`config.mk`:
```
export PLATFORM = ihp-sg13g2
export DESIGN_NAME = uart_rx_fifo_ctrl
export DESIGN_NICKNAME = d
export VERILOG_FILES = /design/src/rtl/uart_rx_fifo_ctrl.sv
export SDC_FILE = /design/constraint.sdc
export NUM_CORES = 1
export LEC_CHECK = 0
export ABC_AREA = 1
export BUFFER_PORTS_ARGS = -buffer_cell sg13g2_buf_2
export CAP_MARGIN = 20
export CELL_PAD_IN_SITES_DETAIL_PLACEMENT = 0
export CELL_PAD_IN_SITES_GLOBAL_PLACEMENT = 1
export CORE_MARGIN = 20
export CORE_UTILIZATION = 49
export DETAILED_ROUTE_END_ITERATION = 6
export HOLD_SLACK_MARGIN = 0.1
export MAX_ROUTING_LAYER = Metal4
export PLACE_DENSITY = 0.95
export SLEW_MARGIN = 40
export SYNTH_ARGS = -nofsm -noshare
export SYNTH_HDL_FRONTEND = slang
export SYNTH_SLANG_ARGS = --single-unit
```
`constraint.sdc`:
```
create_clock -name clk -period 1.75 [get_ports clk]
set_input_delay 0.0875 -clock clk [delete_from_list [all_inputs] [get_ports clk]]
set_output_delay 0.0875 -clock clk [all_outputs]
set_load 0.05 [all_outputs]
```
`src/rtl/uart_rx_fifo_ctrl.sv`:
```
// uart_rx_fifo_ctrl: drains bytes from the UART receiver into a small show-ahead FIFO,
// acknowledges each byte back to the receiver and throttles RTS on the fill level.
module uart_rx_fifo_ctrl #(
  parameter int PAYLOAD_BITS  = 8,
  parameter int DEPTH         = 4,
  parameter int RTS_THRESHOLD = DEPTH - 1
) (
  input  logic                    clk,
  input  logic                    reset,
  input  logic                    rx_valid,
  input  logic [PAYLOAD_BITS-1:0] rx_data,
  output logic                    rx_read,
  input  logic                    rx_rts,
  output logic                    uart_rts,
  input  logic                    data_rd,
  output logic [PAYLOAD_BITS-1:0] data_out,
  output logic                    data_avail,
  output logic [$clog2(DEPTH):0]  level,
  output logic                    overrun,
  input  logic                    overrun_clr,
  input  logic                    flush
);

  localparam int AW = $clog2(DEPTH);
  localparam int LW = AW + 1;
  localparam logic [LW-1:0] LVL_FULL = LW'(DEPTH);
  localparam logic [LW-1:0] LVL_RTS  = LW'(RTS_THRESHOLD);
  localparam logic [LW-1:0] LVL_ONE  = LW'(1);
  localparam logic [LW-1:0] LVL_ZERO = LW'(0);
  localparam logic [AW-1:0] PTR_ONE  = AW'(1);
  localparam logic [AW-1:0] PTR_ZERO = AW'(0);

  typedef enum logic [1:0] {
    ST_IDLE  = 2'd0,
    ST_ACK   = 2'd1,
    ST_STALL = 2'd2
  } state_e;

  state_e                  state_q, state_d;
  logic                    rx_read_q, rx_read_d;
  logic                    overrun_q, overrun_d;
  logic                    uart_rts_q, uart_rts_d;
  logic                    data_avail_q, data_avail_d;
  logic [AW-1:0]           wr_ptr_q, wr_ptr_d;
  logic [AW-1:0]           rd_ptr_q, rd_ptr_d;
  logic [LW-1:0]           level_q, level_d;
  logic [PAYLOAD_BITS-1:0] mem_q [DEPTH];

  logic full_s;
  logic push_s;
  logic pop_s;
  logic mem_we_s;
  logic ovr_set_s;

  // Receiver handshake: capture, acknowledge, or wait for room when full.
  always_comb begin
    full_s    = (level_q == LVL_FULL);
    pop_s     = data_rd && (level_q != LVL_ZERO);
    push_s    = 1'b0;
    ovr_set_s = 1'b0;
    state_d   = state_q;
    case (state_q)
      ST_IDLE: begin
        if (rx_valid && !full_s) begin
          push_s  = 1'b1;
          state_d = ST_ACK;
        end else if (rx_valid) begin
          ovr_set_s = 1'b1;
          state_d   = ST_STALL;
        end else begin
          state_d = ST_IDLE;
        end
      end
      ST_ACK: begin
        state_d = ST_IDLE;
      end
      ST_STALL: begin
        if (!full_s) begin
          push_s  = 1'b1;
          state_d = ST_ACK;
        end else begin
          state_d = ST_STALL;
        end
      end
      default: begin
        state_d = ST_IDLE;
      end
    endcase
    rx_read_d = (state_d == ST_ACK);
    // A new stall outranks a simultaneous clear so the event is never lost.
    if (ovr_set_s) begin
      overrun_d = 1'b1;
    end else if (overrun_clr) begin
      overrun_d = 1'b0;
    end else begin
      overrun_d = overrun_q;
    end
  end

  // Pointer and level bookkeeping; flush overrides any push or pop.
  always_comb begin
    mem_we_s = push_s && !flush;
    wr_ptr_d = wr_ptr_q;
    rd_ptr_d = rd_ptr_q;
    level_d  = level_q;
    if (flush) begin
      wr_ptr_d = PTR_ZERO;
      rd_ptr_d = PTR_ZERO;
      level_d  = LVL_ZERO;
    end else begin
      if (push_s) begin
        wr_ptr_d = wr_ptr_q + PTR_ONE;
      end else begin
        wr_ptr_d = wr_ptr_q;
      end
      if (pop_s) begin
        rd_ptr_d = rd_ptr_q + PTR_ONE;
      end else begin
        rd_ptr_d = rd_ptr_q;
      end
      if (push_s && !pop_s) begin
        level_d = level_q + LVL_ONE;
      end else if (pop_s && !push_s) begin
        level_d = level_q - LVL_ONE;
      end else begin
        level_d = level_q;
      end
    end
    uart_rts_d   = rx_rts || (level_d >= LVL_RTS);
    data_avail_d = (level_d != LVL_ZERO);
  end

  // Handshake state and its registered outputs.
  always_ff @(posedge clk or posedge reset) begin
    if (reset) begin
      state_q   <= ST_IDLE;
      rx_read_q <= 1'b0;
      overrun_q <= 1'b0;
    end else begin
      state_q   <= state_d;
      rx_read_q <= rx_read_d;
      overrun_q <= overrun_d;
    end
  end

  // FIFO control registers and flow-control output.
  always_ff @(posedge clk or posedge reset) begin
    if (reset) begin
      wr_ptr_q     <= PTR_ZERO;
      rd_ptr_q     <= PTR_ZERO;
      level_q      <= LVL_ZERO;
      uart_rts_q   <= 1'b1;
      data_avail_q <= 1'b0;
    end else begin
      wr_ptr_q     <= wr_ptr_d;
      rd_ptr_q     <= rd_ptr_d;
      level_q      <= level_d;
      uart_rts_q   <= uart_rts_d;
      data_avail_q <= data_avail_d;
    end
  end

  // Byte storage; a byte captured during a flush is acknowledged but dropped.
  always_ff @(posedge clk or posedge reset) begin
    if (reset) begin
      for (int i = 0; i < DEPTH; i++) begin
        mem_q[i] <= {PAYLOAD_BITS{1'b0}};
      end
    end else if (mem_we_s) begin
      mem_q[wr_ptr_q] <= rx_data;
    end
  end

  assign rx_read    = rx_read_q;
  assign overrun    = overrun_q;
  assign uart_rts   = uart_rts_q;
  assign data_avail = data_avail_q;
  assign level      = level_q;
  assign data_out   = mem_q[rd_ptr_q];

endmodule

```
`ihp-sg13g2_excerpts/config.mk`:
```
# From ihp-sg13g2/config.mk (excerpt)
# The design's config.mk overrides what is set with ?=.
export DONT_USE_CELLS += \
sg13g2_lgcp_1 \
sg13g2_sighold \
sg13g2_slgcp_1 \
sg13g2_dfrbp_2
export IO_PLACER_V ?= Metal2
export IO_PLACER_H ?= Metal3
export CORE_MARGIN ?= 17.5
export PLACE_DENSITY ?= 0.65
export MIN_ROUTING_LAYER    ?= Metal2
export MAX_ROUTING_LAYER    ?= Metal5
```
`ihp-sg13g2_excerpts/tech.lef`:
```
# From ihp-sg13g2/lef/sg13g2_tech.lef (excerpt)
LAYER Metal2
  TYPE ROUTING ;
  DIRECTION VERTICAL ;
  PITCH 0.48 ;
  WIDTH 0.20 ;
END Metal2
LAYER Metal3
  TYPE ROUTING ;
  DIRECTION HORIZONTAL ;
  PITCH 0.42 ;
  WIDTH 0.20 ;
END Metal3
LAYER Metal4
  TYPE ROUTING ;
  DIRECTION VERTICAL ;
  PITCH 0.48 ;
  WIDTH 0.20 ;
END Metal4
LAYER Metal5
  TYPE ROUTING ;
  DIRECTION HORIZONTAL ;
  PITCH 0.42 ;
  WIDTH 0.20 ;
END Metal5
# From ihp-sg13g2/lef/sg13g2_stdcell.lef (excerpt)
SITE CoreSite
  CLASS CORE ;
  SIZE 0.48 BY 3.78 ;
END CoreSite
```
`ihp-sg13g2_excerpts/setRC.tcl`:
```
# From ihp-sg13g2/setRC.tcl (excerpt)
# kohm/um and pF/um, for estimates until the routed wires are extracted.
set_layer_rc -layer Metal2 -resistance 2.53519E-03 -capacitance 1.69121E-04
set_layer_rc -layer Metal3 -resistance 1.54329E-03 -capacitance 1.82832E-04
set_layer_rc -layer Metal4 -resistance 6.31424E-04 -capacitance 1.66454E-04
set_layer_rc -layer Metal5 -resistance 6.84051E-04 -capacitance 8.57431E-05
set_wire_rc -signal -resistance 2.07259E-03 -capacitance 1.73072E-04
set_wire_rc -clock -resistance 2.48603E-03 -capacitance 1.44812E-04
```
`ihp-sg13g2_excerpts/cells.lib`:
```
/* An excerpt, not the whole library; the values are those that the flow read. It holds, for a
   selection of cell families, the type with the most instances after synthesis of the first run. It
   also covers part of the worst setup path after layout of the first run. Delay tables are given
   for some arcs of that path, cut to the rows and columns near its slews and loads. Other cells,
   attributes and tables are omitted. */
/* ihp-sg13g2/lib/sg13g2_stdcell_typ_1p20V_25C.lib */
library (sg13g2_stdcell_typ_1p20V_25C) {
  delay_model : table_lookup;
  capacitive_load_unit (1,pf);
  leakage_power_unit : "1pW";
  time_unit : "1ns";
  voltage_unit : "1V";
  input_threshold_pct_fall : 50;
  input_threshold_pct_rise : 50;
  nom_temperature : 25;
  nom_voltage : 1.2;
  output_threshold_pct_fall : 50;
  output_threshold_pct_rise : 50;
  slew_lower_threshold_pct_fall : 20;
  slew_lower_threshold_pct_rise : 20;
  slew_upper_threshold_pct_fall : 80;
  slew_upper_threshold_pct_rise : 80;
  operating_conditions (sg13g2_stdcell_typ_1p20V_25C) {
    process : 1;
    temperature : 25;
    voltage : 1.2;
  }
  lu_table_template (TIMING_DELAY_7x7ds1) {
    variable_1 : input_net_transition;
    variable_2 : total_output_net_capacitance;
  }
  cell (sg13g2_a21oi_1) {
    area : 9.072;
    cell_leakage_power : 114.477;
    pin (Y) {
      direction : "output";
      function : "!((A1*A2)+B1)";
    }
    pin (A1) {
      direction : "input";
      capacitance : 0.00301392;
      rise_capacitance : 0.00298592;
      fall_capacitance : 0.00304192;
    }
    pin (A2) {
      direction : "input";
      capacitance : 0.00304949;
      rise_capacitance : 0.00309582;
      fall_capacitance : 0.00300316;
    }
    pin (B1) {
      direction : "input";
      capacitance : 0.00287829;
      rise_capacitance : 0.0029488;
      fall_capacitance : 0.00280779;
    }
  }
  cell (sg13g2_buf_1) {
    area : 7.2576;
    pin (X) {
      direction : "output";
      function : "A";
      timing () {
        related_pin : "A";
        timing_sense : positive_unate;
        timing_type : combinational;
        cell_fall (TIMING_DELAY_7x7ds1) {
          index_1 ("0.174, 0.3294, 0.6408");
          index_2 ("0.001, 0.0234");
          values ( \
            "0.105421, 0.163464", \
            "0.132725, 0.194589", \
            "0.16867, 0.237272" \
          );
        }
      }
    }
    pin (A) {
      direction : "input";
      capacitance : 0.00226339;
      rise_capacitance : 0.00229273;
      fall_capacitance : 0.00223405;
    }
  }
  cell (sg13g2_dfrbpq_1) {
    area : 48.9888;
    cell_leakage_power : 510.516;
    pin (Q) {
      direction : "output";
      function : "IQ";
      timing () {
        related_pin : "CLK";
        timing_sense : non_unate;
        timing_type : rising_edge;
        cell_rise (TIMING_DELAY_7x7ds1) {
          index_1 ("0.0186, 0.0966");
          index_2 ("0.001, 0.0234, 0.039, 0.0648");
          values ( \
            "0.156312, 0.221556, 0.264872, 0.336742", \
            "0.193883, 0.259702, 0.303134, 0.374646" \
          );
        }
      }
    }
    pin (CLK) {
      direction : "input";
      capacitance : 0.00276968;
      rise_capacitance : 0.00296935;
      fall_capacitance : 0.00253673;
    }
    pin (D) {
      direction : "input";
      capacitance : 0.00141962;
      rise_capacitance : 0.00140953;
      fall_capacitance : 0.00142972;
    }
    pin (RESET_B) {
      direction : "input";
      capacitance : 0.00508666;
      rise_capacitance : 0.00509659;
      fall_capacitance : 0.00507838;
    }
    ff (IQ,IQN) {
      clear : "RESET_B'";
      clocked_on : "CLK";
      next_state : "D";
    }
  }
  cell (sg13g2_inv_1) {
    area : 5.4432;
    cell_leakage_power : 63.0032;
    pin (Y) {
      direction : "output";
      function : "!(A)";
    }
    pin (A) {
      direction : "input";
      capacitance : 0.00286745;
      rise_capacitance : 0.0029192;
      fall_capacitance : 0.00281571;
    }
  }
  cell (sg13g2_nand2_1) {
    area : 7.2576;
    cell_leakage_power : 81.2456;
    pin (Y) {
      direction : "output";
      function : "!(A*B)";
    }
    pin (A) {
      direction : "input";
      capacitance : 0.00288593;
      rise_capacitance : 0.00292764;
      fall_capacitance : 0.00284422;
    }
    pin (B) {
      direction : "input";
      capacitance : 0.00297812;
      rise_capacitance : 0.00309603;
      fall_capacitance : 0.0028602;
    }
  }
  cell (sg13g2_nand2_2) {
    area : 10.8864;
    pin (Y) {
      direction : "output";
      function : "!(A*B)";
      timing () {
        related_pin : "B";
        timing_sense : negative_unate;
        timing_type : combinational;
        cell_fall (TIMING_DELAY_7x7ds1) {
          index_1 ("0.0186, 0.0966, 0.174");
          index_2 ("0.001, 0.0468");
          values ( \
            "0.0335398, 0.133185", \
            "0.0573555, 0.170153", \
            "0.0707263, 0.201703" \
          );
        }
      }
    }
    pin (A) {
      direction : "input";
      capacitance : 0.00559162;
      rise_capacitance : 0.00568422;
      fall_capacitance : 0.00549903;
    }
    pin (B) {
      direction : "input";
      capacitance : 0.00571313;
      rise_capacitance : 0.00595231;
      fall_capacitance : 0.00547395;
    }
  }
  cell (sg13g2_nor2_2) {
    area : 10.8864;
    pin (Y) {
      direction : "output";
      function : "!(A+B)";
      timing () {
        related_pin : "B";
        timing_sense : negative_unate;
        timing_type : combinational;
        cell_rise (TIMING_DELAY_7x7ds1) {
          index_1 ("0.0186, 0.0966, 0.174");
          index_2 ("0.001, 0.0234");
          values ( \
            "0.0310609, 0.0993172", \
            "0.0515849, 0.133242", \
            "0.062146, 0.161613" \
          );
        }
      }
    }
    pin (A) {
      direction : "input";
      capacitance : 0.00580332;
      rise_capacitance : 0.0057576;
      fall_capacitance : 0.00584904;
    }
    pin (B) {
      direction : "input";
      capacitance : 0.00560432;
      rise_capacitance : 0.00575112;
      fall_capacitance : 0.00545751;
    }
  }
  cell (sg13g2_o21ai_1) {
    area : 9.072;
    cell_leakage_power : 126.64;
    pin (Y) {
      direction : "output";
      function : "!((A1+A2)*B1)";
      timing () {
        related_pin : "A2";
        timing_sense : negative_unate;
        timing_type : combinational;
        cell_rise (TIMING_DELAY_7x7ds1) {
          index_1 ("0.0186, 0.0966");
          index_2 ("0.001, 0.0234, 0.039");
          values ( \
            "0.0584838, 0.216364, 0.323736", \
            "0.0878974, 0.251992, 0.359716" \
          );
        }
      }
    }
    pin (A1) {
      direction : "input";
      capacitance : 0.00337155;
      rise_capacitance : 0.00346418;
      fall_capacitance : 0.00327892;
    }
    pin (A2) {
      direction : "input";
      capacitance : 0.0033406;
      rise_capacitance : 0.00352754;
      fall_capacitance : 0.00315366;
    }
    pin (B1) {
      direction : "input";
      capacitance : 0.00320963;
      rise_capacitance : 0.00329962;
      fall_capacitance : 0.00311964;
    }
  }
}
```
Use of the excerpt's cells after synthesis of the first run

Instances and area:

| library cell                  | number | area (um^2) |
|---|---|---|
| nand2_1                       | 61     | 442.7 |
| dfrbpq_1                      | 44     | 2155.5 |
| o21ai_1                       | 36     | 326.6 |
| a21oi_1                       | 20     | 181.4 |
| inv_1                         | 20     | 108.9 |
| nand2_2                       | 4      | 43.5 |
| nor2_2                        | 3      | 32.7 |
| buf_1                         | 3      | 21.8 |
| types not in the excerpt (14) | 40     | 471.4 |
| all cells                     | 231    | 3784.5 |

Slew, load and delay along the final worst setup path of the first run

Extracted parasitics: loads include the wires, and delays are computed at the effective capacitance, not at the whole load.

Kind: reg2reg
Launch clock arrival: 0.2260 ns

Arc by arc:

| library cell | timing arc | transitions | wire delay to the input (ns) | input transition (ns) | fanout | load capacitance (pF) | cell delay (ns) | output arrival (ns) |
|---|---|---|---|---|---|---|---|---|
| dfrbpq_1     | CLK->Q     | rise->rise  | 0.0000                       | 0.0425                | 6      | 0.0287                | 0.2479          | 0.4739 |
| nor2_2       | A->Y       | rise->fall  | 0.0002                       | 0.1222                | 2      | 0.0114                | 0.0755          | 0.5496 |
| nand2_2      | A->Y       | fall->rise  | 0.0001                       | 0.0469                | 4      | 0.0194                | 0.0572          | 0.6069 |
| nand2_2      | B->Y       | rise->fall  | 0.0002                       | 0.0585                | 3      | 0.0144                | 0.0767          | 0.6838 |
| nor2_2       | B->Y       | fall->rise  | 0.0001                       | 0.0607                | 5      | 0.0200                | 0.1060          | 0.7900 |
| nand3_1      | A->Y       | rise->fall  | 0.0002                       | 0.1020                | 8      | 0.0390                | 0.3125          | 1.1027 |
| buf_1        | A->X       | fall->fall  | 0.0008                       | 0.3334                | 6      | 0.0224                | 0.1922          | 1.2957 |
| o21ai_1      | A2->Y      | fall->rise  | 0.0001                       | 0.0832                | 1      | 0.0033                | 0.0999          | 1.3957 |

Data arrival time: 1.3957 ns
Required time: 1.8477 ns
Slack: 0.4519 ns

==> impl_metrics.csv, run 1 <==
group,metric,value,unit
yosys,synth-compound-area-share,0.157,
clocking,cts.sinks,44,
worst_hold_path,whs_path_depth,3,
yosys,synthMuxAreaShare,0.00479,
setup_path,timing.rr.start,"level[0]",
yosys,synth-main-ff-cell,"dfrbpq_1",
place,placedCellCount,269,
cells_and_area,final_area,4300,um2
sta,period_minus_slack,1300,ps
routing,wl_metal2,3.37,mm
cells_and_area,drive_above_1_share,0.169,
sta,tns,0,ps
cells_and_area,area_delta_synth_final,13.6,%
sta,hold_violations,0,
place,io_buffers,29,
place,dp_hpwl,4.81,mm
power,power.internal,0.00234,W
yosys,synth_top_area_cell,"dfrbpq_1",
power,netSwitchingFraction,0.289,
global_routing,grt_max_degree,9,
clocking,cts_resized,0,
clocking,clk_latency,230,ps
setup_path,start_kind,"register",
sta,finalClockSkew,2.46,ps
routing,wl_per_cell,21.7,um
clocking,clock-root-buffer,"buf_4",
place,place_area,4020,um2
yosys,yosys.area_share.simple,0.184,
power,seqPwrFrac,0.594,
floorplan,start_util,0.521,
routing,ant_nets,0,
routing,viasPerCell,5.72,
flow_run,cap_violations,0,
sta,maxSlewViolCount,0,
yosys,netlist_area,3780,um2
clocking,postCtsSetupBuffers,0,
yosys,synth-xor-area-share,0.00384,
routing,drtPass1Iterations,4,
floorplan,design.core.area,7260,um2
floorplan,fp.dieH,128,um
routing,routed_wl,6.28,mm
global_routing,grt_util_all_layers,0.0791,
floorplan,io_pins,30,
setup_path,critical_path_class,"reg2reg",
yosys,synthCells,231,
floorplan,rows,22,
global_routing,grt_overflow_total,0,
floorplan,dieArea,16400,um2
sta,setup_ws,452,ps
power,irDropWorstVdd,9.74,mV
yosys,synth_comb_area_leader,"simple AND/OR/NAND/NOR gates",
yosys,synth-seq-cells,44,
yosys,syn_avg_cell_area,16.4,um2
place,gp_congestion,0.593,
run_status,status,"complete, no violations",
sta,rsz0062_at_grt,"false",
floorplan,die_x,128,um
clocking,numCtsBuffers,9,
routing,vias,1659,
cells_and_area,fin_cells,290,
setup_path,path_max_fanout,8,
sta,final-setup-viol-count,0,
global_routing,grt_pass1_wl,10.3,mm
routing,drtIter0Drc,60,
global_routing,grt_pass1_vias,1732,
global_routing,antenna_found_initial,0,
worst_hold_path,holdPathEnd,"mem_q[14]",
yosys,synth_top_area_frac,0.570,
setup_path,max_stage_delay,310,ps
power,p_comb_frac,0.280,
sta,slew-limit-headroom,0.867,
setup_path,slowest_stage,"nand3_1",
cells_and_area,diodes,0,
routing,dr_wl_metal3,2.83,mm
setup_path,crit_buf_inv,1,
sta,worst_pin_slew,333,ps
setup_path,r2r_slack,450,ps
setup_path,crit_family,"simple AND/OR/NAND/NOR gates",
clocking,holdBufCountCts,8,
setup_path,required,1850,ps
routing,wl_metal4,84,um
worst_hold_path,hold_path.class,"in2reg",
power,p_per_area,767,nW/um2
clocking,htree_levels,3,
power,p_leak,206,nW
floorplan,n_tap_cell,0,
yosys,synth_nets,246,
power,p_sw,0.000955,W
clocking,clk_pin_slew_worst_paths,40,ps
yosys,synth_area_leaders,"dfrbpq_1, nand2_1, o21ai_1, a21oi_1, inv_1",
routing,drc,0,
setup_path,rr_endpoint,"mem_q[26]",
worst_hold_path,min_from,"rx_data[6]",
yosys,yosys_warnings,1,
setup_path,arrival,1400,ps
yosys,seq_area_frac_synth,0.570,
cells_and_area,nets,303,
setup_path,path_cells,"nor2_2 -> nand2_2 -> nand2_2 -> nor2_2 -> nand3_1 -> buf_1 -> o21ai_1",
setup_path,reg2regPathDepth,7,
sta,min_period_over_period,0.742,
yosys,synth_cell_types,22,
clocking,cts.path.max_buffers,2,
setup_path,worst_setup_path_end_kind,"register",
power,clock_power_share,0.125,
sta,max_freq,770,MHz
place,post-place-ws,473,ps
sta,fanout_violations,0,
clocking,cts_tree,"done",
-- registers in the layout, indices dropped and copies added (netlist names) --
register    flops
data_avail      1
level           3
mem_q          32
overrun         1
rd_ptr_q        2
rx_read         1
state_q         1
uart_rts        1
wr_ptr_q        2
-- worst max-delay path by stage --
stage / startpoint / endpoint / slack [ps] / depth (start not counted)
after floorplan: level[0] / mem_q[16] / 630 / 8
after CTS: level[0] / mem_q[26] / 460 / 7
after global placement: level[0] / mem_q[28] / 510 / 7
final: level[0] / mem_q[26] / 450 / 7
after global routing: level[0] / mem_q[26] / 310 / 8
after detailed placement: level[0] / mem_q[26] / 470 / 8
-- power by group through the flow --
| stage | Combinational (W) | Sequential [W] | Clock (W) |
|---|---|---|---|
| floorplan | 0.000633 | 0.00202 | 0 |
| global placement | 0.000907 | 0.00198 | 0 |
| detailed placement | 0.000920 | 0.00198 | 0 |
| CTS | 0.000936 | 0.00196 | 0.000424 |
| global route | 0.00102 | 0.00198 | 0.000461 |
| finish | 0.000926 | 0.00196 | 0.000413 |
-- synth_stat cells, types with 4 or more instances --
| cell type | instances |
|---|---|
| nand2_1 | 61 |
| dfrbpq_1 | 44 |
| o21ai_1 | 36 |
| a21oi_1 | 20 |
| inv_1 | 20 |
| nand3_1 | 9 |
| a22oi_1 | 8 |
| buf_4 | 4 |
| buf_8 | 4 |
| nand2_2 | 4 |
| nor2_1 | 4 |
-- area by class of cell --
class	instances	area (um2)
clock buffer	9	131
clock inverter	4	21.8
fill	397	2960
inverter	22	123
multi-input combinational	153	1320
sequential	44	2160
timing repair buffer	58	546
-- worst reg2reg max path: stages, from the launching register on --
cell,delay [ps]
dfrbpq_1,250
nor2_2,80
nand2_2,60
nand2_2,80
nor2_2,110
nand3_1,310
buf_1,190
o21ai_1,100
-- kinds of logic after synthesis --
logic type | Yosys count
buf+inv | 34
xor+xnor | 1
compound gates | 64
flops | 44
mux | 1
simple gates | 87
-- routing by layer --
layer / share of wire / global-route usage / vias to the layer above
Metal1: - / - / 908
Metal2: 0.54 / 0.144 / 733
Metal4: 0.013 / 0 / 0
Metal5: 0 / - / -
Metal3: 0.45 / 0.0899 / 18
-- through the flow --
stage / util / power [W] / hold WS [ps]
after global routing: 0.592 / 0.00347 / 103
after CTS: 0.592 / 0.00332 / 102
after detailed placement: 0.553 / 0.00290 / 241
final: 0.592 / 0.00330 / 108
after floorplan: - / 0.00265 / 153
after global placement: 0.553 / 0.00288 / 228
-- placed cells by master (no fill, tap or decap), drive strengths merged --
| cell | count |
|---|---|
| nor2 | 7 |
| xnor2 | 1 |
| a21oi | 20 |
| nor3 | 2 |
| a22oi | 8 |
| nand3 | 9 |
| dlygate4sd3 | 8 |
| nand2 | 65 |
| buf | 59 |
| inv | 26 |
| nand2b | 1 |
| nor2b | 3 |
| dfrbpq | 44 |
| mux2 | 1 |
| o21ai | 36 |
Power figures use the tool's default switching activity.
==> run 2, diff against run 1 <==
--- a/config.mk
+++ b/config.mk
@@ -5,17 +5,17 @@
 export SDC_FILE = /design/constraint.sdc
 export NUM_CORES = 1
 export LEC_CHECK = 0
-export ABC_AREA = 1
+export ABC_AREA = 0
 export BUFFER_PORTS_ARGS = -buffer_cell sg13g2_buf_2
 export CAP_MARGIN = 20
 export CELL_PAD_IN_SITES_DETAIL_PLACEMENT = 0
 export CELL_PAD_IN_SITES_GLOBAL_PLACEMENT = 1
 export CORE_MARGIN = 20
-export CORE_UTILIZATION = 49
+export CORE_UTILIZATION = 43
 export DETAILED_ROUTE_END_ITERATION = 6
 export HOLD_SLACK_MARGIN = 0.1
 export MAX_ROUTING_LAYER = Metal4
-export PLACE_DENSITY = 0.95
+export PLACE_DENSITY = 0.89
 export SLEW_MARGIN = 40
 export SYNTH_ARGS = -nofsm -noshare
 export SYNTH_HDL_FRONTEND = slang
==> constraint.sdc (replaced) <==
create_clock -name clk -period 1.1 [get_ports clk]
set_input_delay 0.055 -clock clk [delete_from_list [all_inputs] [get_ports clk]]
set_output_delay 0.055 -clock clk [all_outputs]
set_load 0.05 [all_outputs]
==> run 2 against run 1 <==
Register-to-register slack lost 400 ps. Power up 27%. Clock skew rose by 3.2 ps. Global-route usage down 0.85 points. Sequential cell count did not move. Sequential power grew 39%. Critical path depth decreased by 1. Count of clock-buffer cells in the layout increased by 3. Wire length increased by 0.72%. Cell count shrank 17%. First-iteration DRC count decreased by 23%. Maximum frequency increased by 24%. Critical path type unchanged.
==> impl_metrics.csv, run 2 <==
group,metric,value,unit
clocking,clk_latency,230,ps
setup_path,path_max_fanout,5,
setup_path,worst_setup_path_end_kind,"register",
cells_and_area,drive_above_1_share,0.285,
clocking,clk_pin_slew_worst_paths,50,ps
sta,fanout_violations,0,
sta,slew-limit-headroom,0.901,
global_routing,grt_overflow_total,0,
floorplan,dieArea,18100,um2
floorplan,die_x,134,um
sta,min_period_over_period,0.948,
cells_and_area,fin_cells,242,
floorplan,n_tap_cell,0,
yosys,yosysMostFrequentCell,"dfrbpq_1",
cells_and_area,diodes,0,
cells_and_area,multi_input_area,1560,um2
power,netSwitchingFraction,0.200,
sta,maxSlewViolCount,0,
power,power.internal,0.00335,W
setup_path,rr_endpoint,"mem_q[16]",
floorplan,io_pins,30,
yosys,synth_area_leaders,"dfrbpq_1, mux2_1, mux4_1, nor2_1, buf_16",
routing,wl_per_cell,26.1,um
yosys,yosys.area_share.simple,0.111,
routing,viasPerCell,6.05,
worst_hold_path,hold_path.class,"in2async",
sta,worst_pin_slew,247,ps
yosys,syn_avg_cell_area,23.8,um2
clocking,cts.sinks,44,
yosys,netlist_area,3830,um2
power,p_per_area,893,nW/um2
routing,routed_wl,6.33,mm
place,dp_hpwl,4.68,mm
global_routing,grt_max_degree,9,
clocking,numCtsBuffers,9,
cells_and_area,nets,252,
sta,finalClockSkew,5.70,ps
power,irDropWorstVdd,7.16,mV
yosys,synth_comb_area_leader,"multiplexers",
yosys,synth_nets,176,
cells_and_area,layout_commonest_cell,"dfrbpq_1",
sta,period_minus_slack,1040,ps
place,place_area,4220,um2
floorplan,fp.dieH,134,um
global_routing,grt_pass1_vias,1625,
flow_run,cap_violations,0,
routing,drtIter0Drc,46,
floorplan,rows,24,
setup_path,arrival,1150,ps
place,placedCellCount,209,
power,seqPwrFrac,0.653,
clocking,cts.path.max_buffers,2,
clocking,cts_tree,"done",
power,p_leak,271,nW
routing,ant_nets,0,
cells_and_area,area_delta_synth_final,22.3,%
routing,drtPass1Iterations,4,
routing,drc,0,
cells_and_area,largest_reg_flops,32,
clocking,htree_levels,3,
sta,hold_violations,0,
sta,final-setup-viol-count,0,
clocking,clock-root-buffer,"buf_4",
power,p_comb_frac,0.182,
setup_path,max_stage_delay,190,ps
place,io_buffers,29,
floorplan,design.core.area,8530,um2
power,p_sw,0.000837,W
cells_and_area,post-route-util,0.549,
yosys,synth-seq-cells,44,
setup_path,reg2regPathDepth,6,
setup_path,r2r_slack,60,ps
yosys,yosys_warnings,1,
yosys,synth-main-ff-cell,"dfrbpq_1",
place,gp_congestion,0.639,
setup_path,required,1210,ps
global_routing,grt_pass1_wl,10.0,mm
sta,max_freq,959,MHz
cells_and_area,final_cell_mix,"dfrbpq_1, buf_2, mux2_1",
yosys,synth_top_area_cell,"dfrbpq_1",
global_routing,antenna_found_initial,0,
setup_path,path_cells,"or2_2 -> nand2b_2 -> nor2_2 -> nand4_1 -> buf_2 -> mux2_1",
yosys,synth_top_area_frac,0.562,
setup_path,critical_path_class,"reg2reg",
run_status,status,"complete, no violations",
yosys,synthMuxAreaShare,0.240,
setup_path,start_kind,"register",
yosys,synth_cell_types,33,
cells_and_area,final_area,4690,um2
floorplan,start_util,0.449,
routing,vias,1465,
power,clock_power_share,0.165,
setup_path,timing.rr.start,"state_q[1]",
cells_and_area,seq_area,2160,um2
global_routing,grt_util_all_layers,0.0706,
setup_path,slowest_stage,"dfrbpq_1",
yosys,synth-compound-area-share,0.0289,
cells_and_area,regMostFlops,"mem_q",
yosys,synth_commonest_cells,"dfrbpq_1, mux2_1, nor2_1",
cells_and_area,n_fill_cell,452,
yosys,synth-xor-area-share,0.0189,
yosys,synthCells,161,
yosys,seq_area_frac_synth,0.562,
-- run 2: cell count changes after synthesis, sizes merged, moves of 4 or more --
| cell | previous run | this run |
|---|---|---|
| a21oi | 20 | 4 |
| a22oi | 8 | 1 |
| and2 | 0 | 4 |
| buf | 12 | 7 |
| inv | 22 | 8 |
| mux2 | 1 | 34 |
| mux4 | 0 | 8 |
| nand2 | 65 | 5 |
| nand3 | 9 | 4 |
| nor2 | 7 | 14 |
| nor4 | 0 | 4 |
| o21ai | 36 | 4 |
-- run 2: worst max-delay path by stage --
stage / depth (start not counted) / endpoint / from
global route: 6 / uart_rts / rx_read
detailed placement: 6 / data_avail / rx_read
floorplan: 6 / mem_q[24] / level[0]
CTS: 6 / data_avail / rx_read
global placement: 6 / data_avail / rx_read
finish: 6 / mem_q[16] / state_q[1]
-- run 2: power by group through the flow --
stage | sequential [W] | clock (W) | combinational [W]
after floorplan | 0.00274 | 0 | 0.000559
after global placement | 0.00276 | 0 | 0.000720
after detailed placement | 0.00277 | 0 | 0.000725
after CTS | 0.00274 | 0.000708 | 0.000761
after global routing | 0.00276 | 0.000766 | 0.000814
final | 0.00273 | 0.000690 | 0.000764
-- run 2: timing repair --
item / CTS / global route
setup buffers: 0 / 4
pin swaps: 0 / 11
hold endpoints to repair: 37 / 0
endpoints found under the setup margin: 5 / 31
hold buffers: 13 / 0
gates resized for setup: 1 / 11
-- run 2: cell families after synthesis --
family / Yosys count
flops: 44
simple gates: 44
mux: 42
buf+inv: 15
compound gates: 11
xor+xnor: 5
-- run 2: cell type report --
type / count / area share
multi-input cells: 102 / 0.333
inverters: 8 / 0.00929
clock buffers: 12 / 0.0325
repair buffers: 72 / 0.159
flip-flops and latches: 44 / 0.462
clock inverters: 4 / 0.00464
-- run 2: per-layer routing --
metal | global-route usage | vias up | wire length [um] | share of wire
Metal5 | - | - | 0 | 0
Metal4 | 0 | 0 | 31 | 0.0049
Metal3 | 0.0878 | 10 | 2990 | 0.47
Metal2 | 0.118 | 680 | 3310 | 0.52
Metal1 | - | 775 | - | -
-- run 2: stage by stage --
step	worst slack, ps	hold WS, ps	setup TNS (ps)	power (W)
after floorplan	-29.2	111	-469	0.00330
after global placement	25.1	174	0	0.00348
after detailed placement	27.5	178	0	0.00349
after CTS	8.86	128	0	0.00421
after global routing	-11.9	142	-11.9	0.00434
final	56.9	136	0	0.00419
-- run 2: worst max-delay path: cells and delay by family, from the launching register on --
family,cells,cell delay [ps]
buffers and inverters,1,150
flip-flops,1,190
AND/OR/NAND/NOR,4,440
multiplexers,1,140
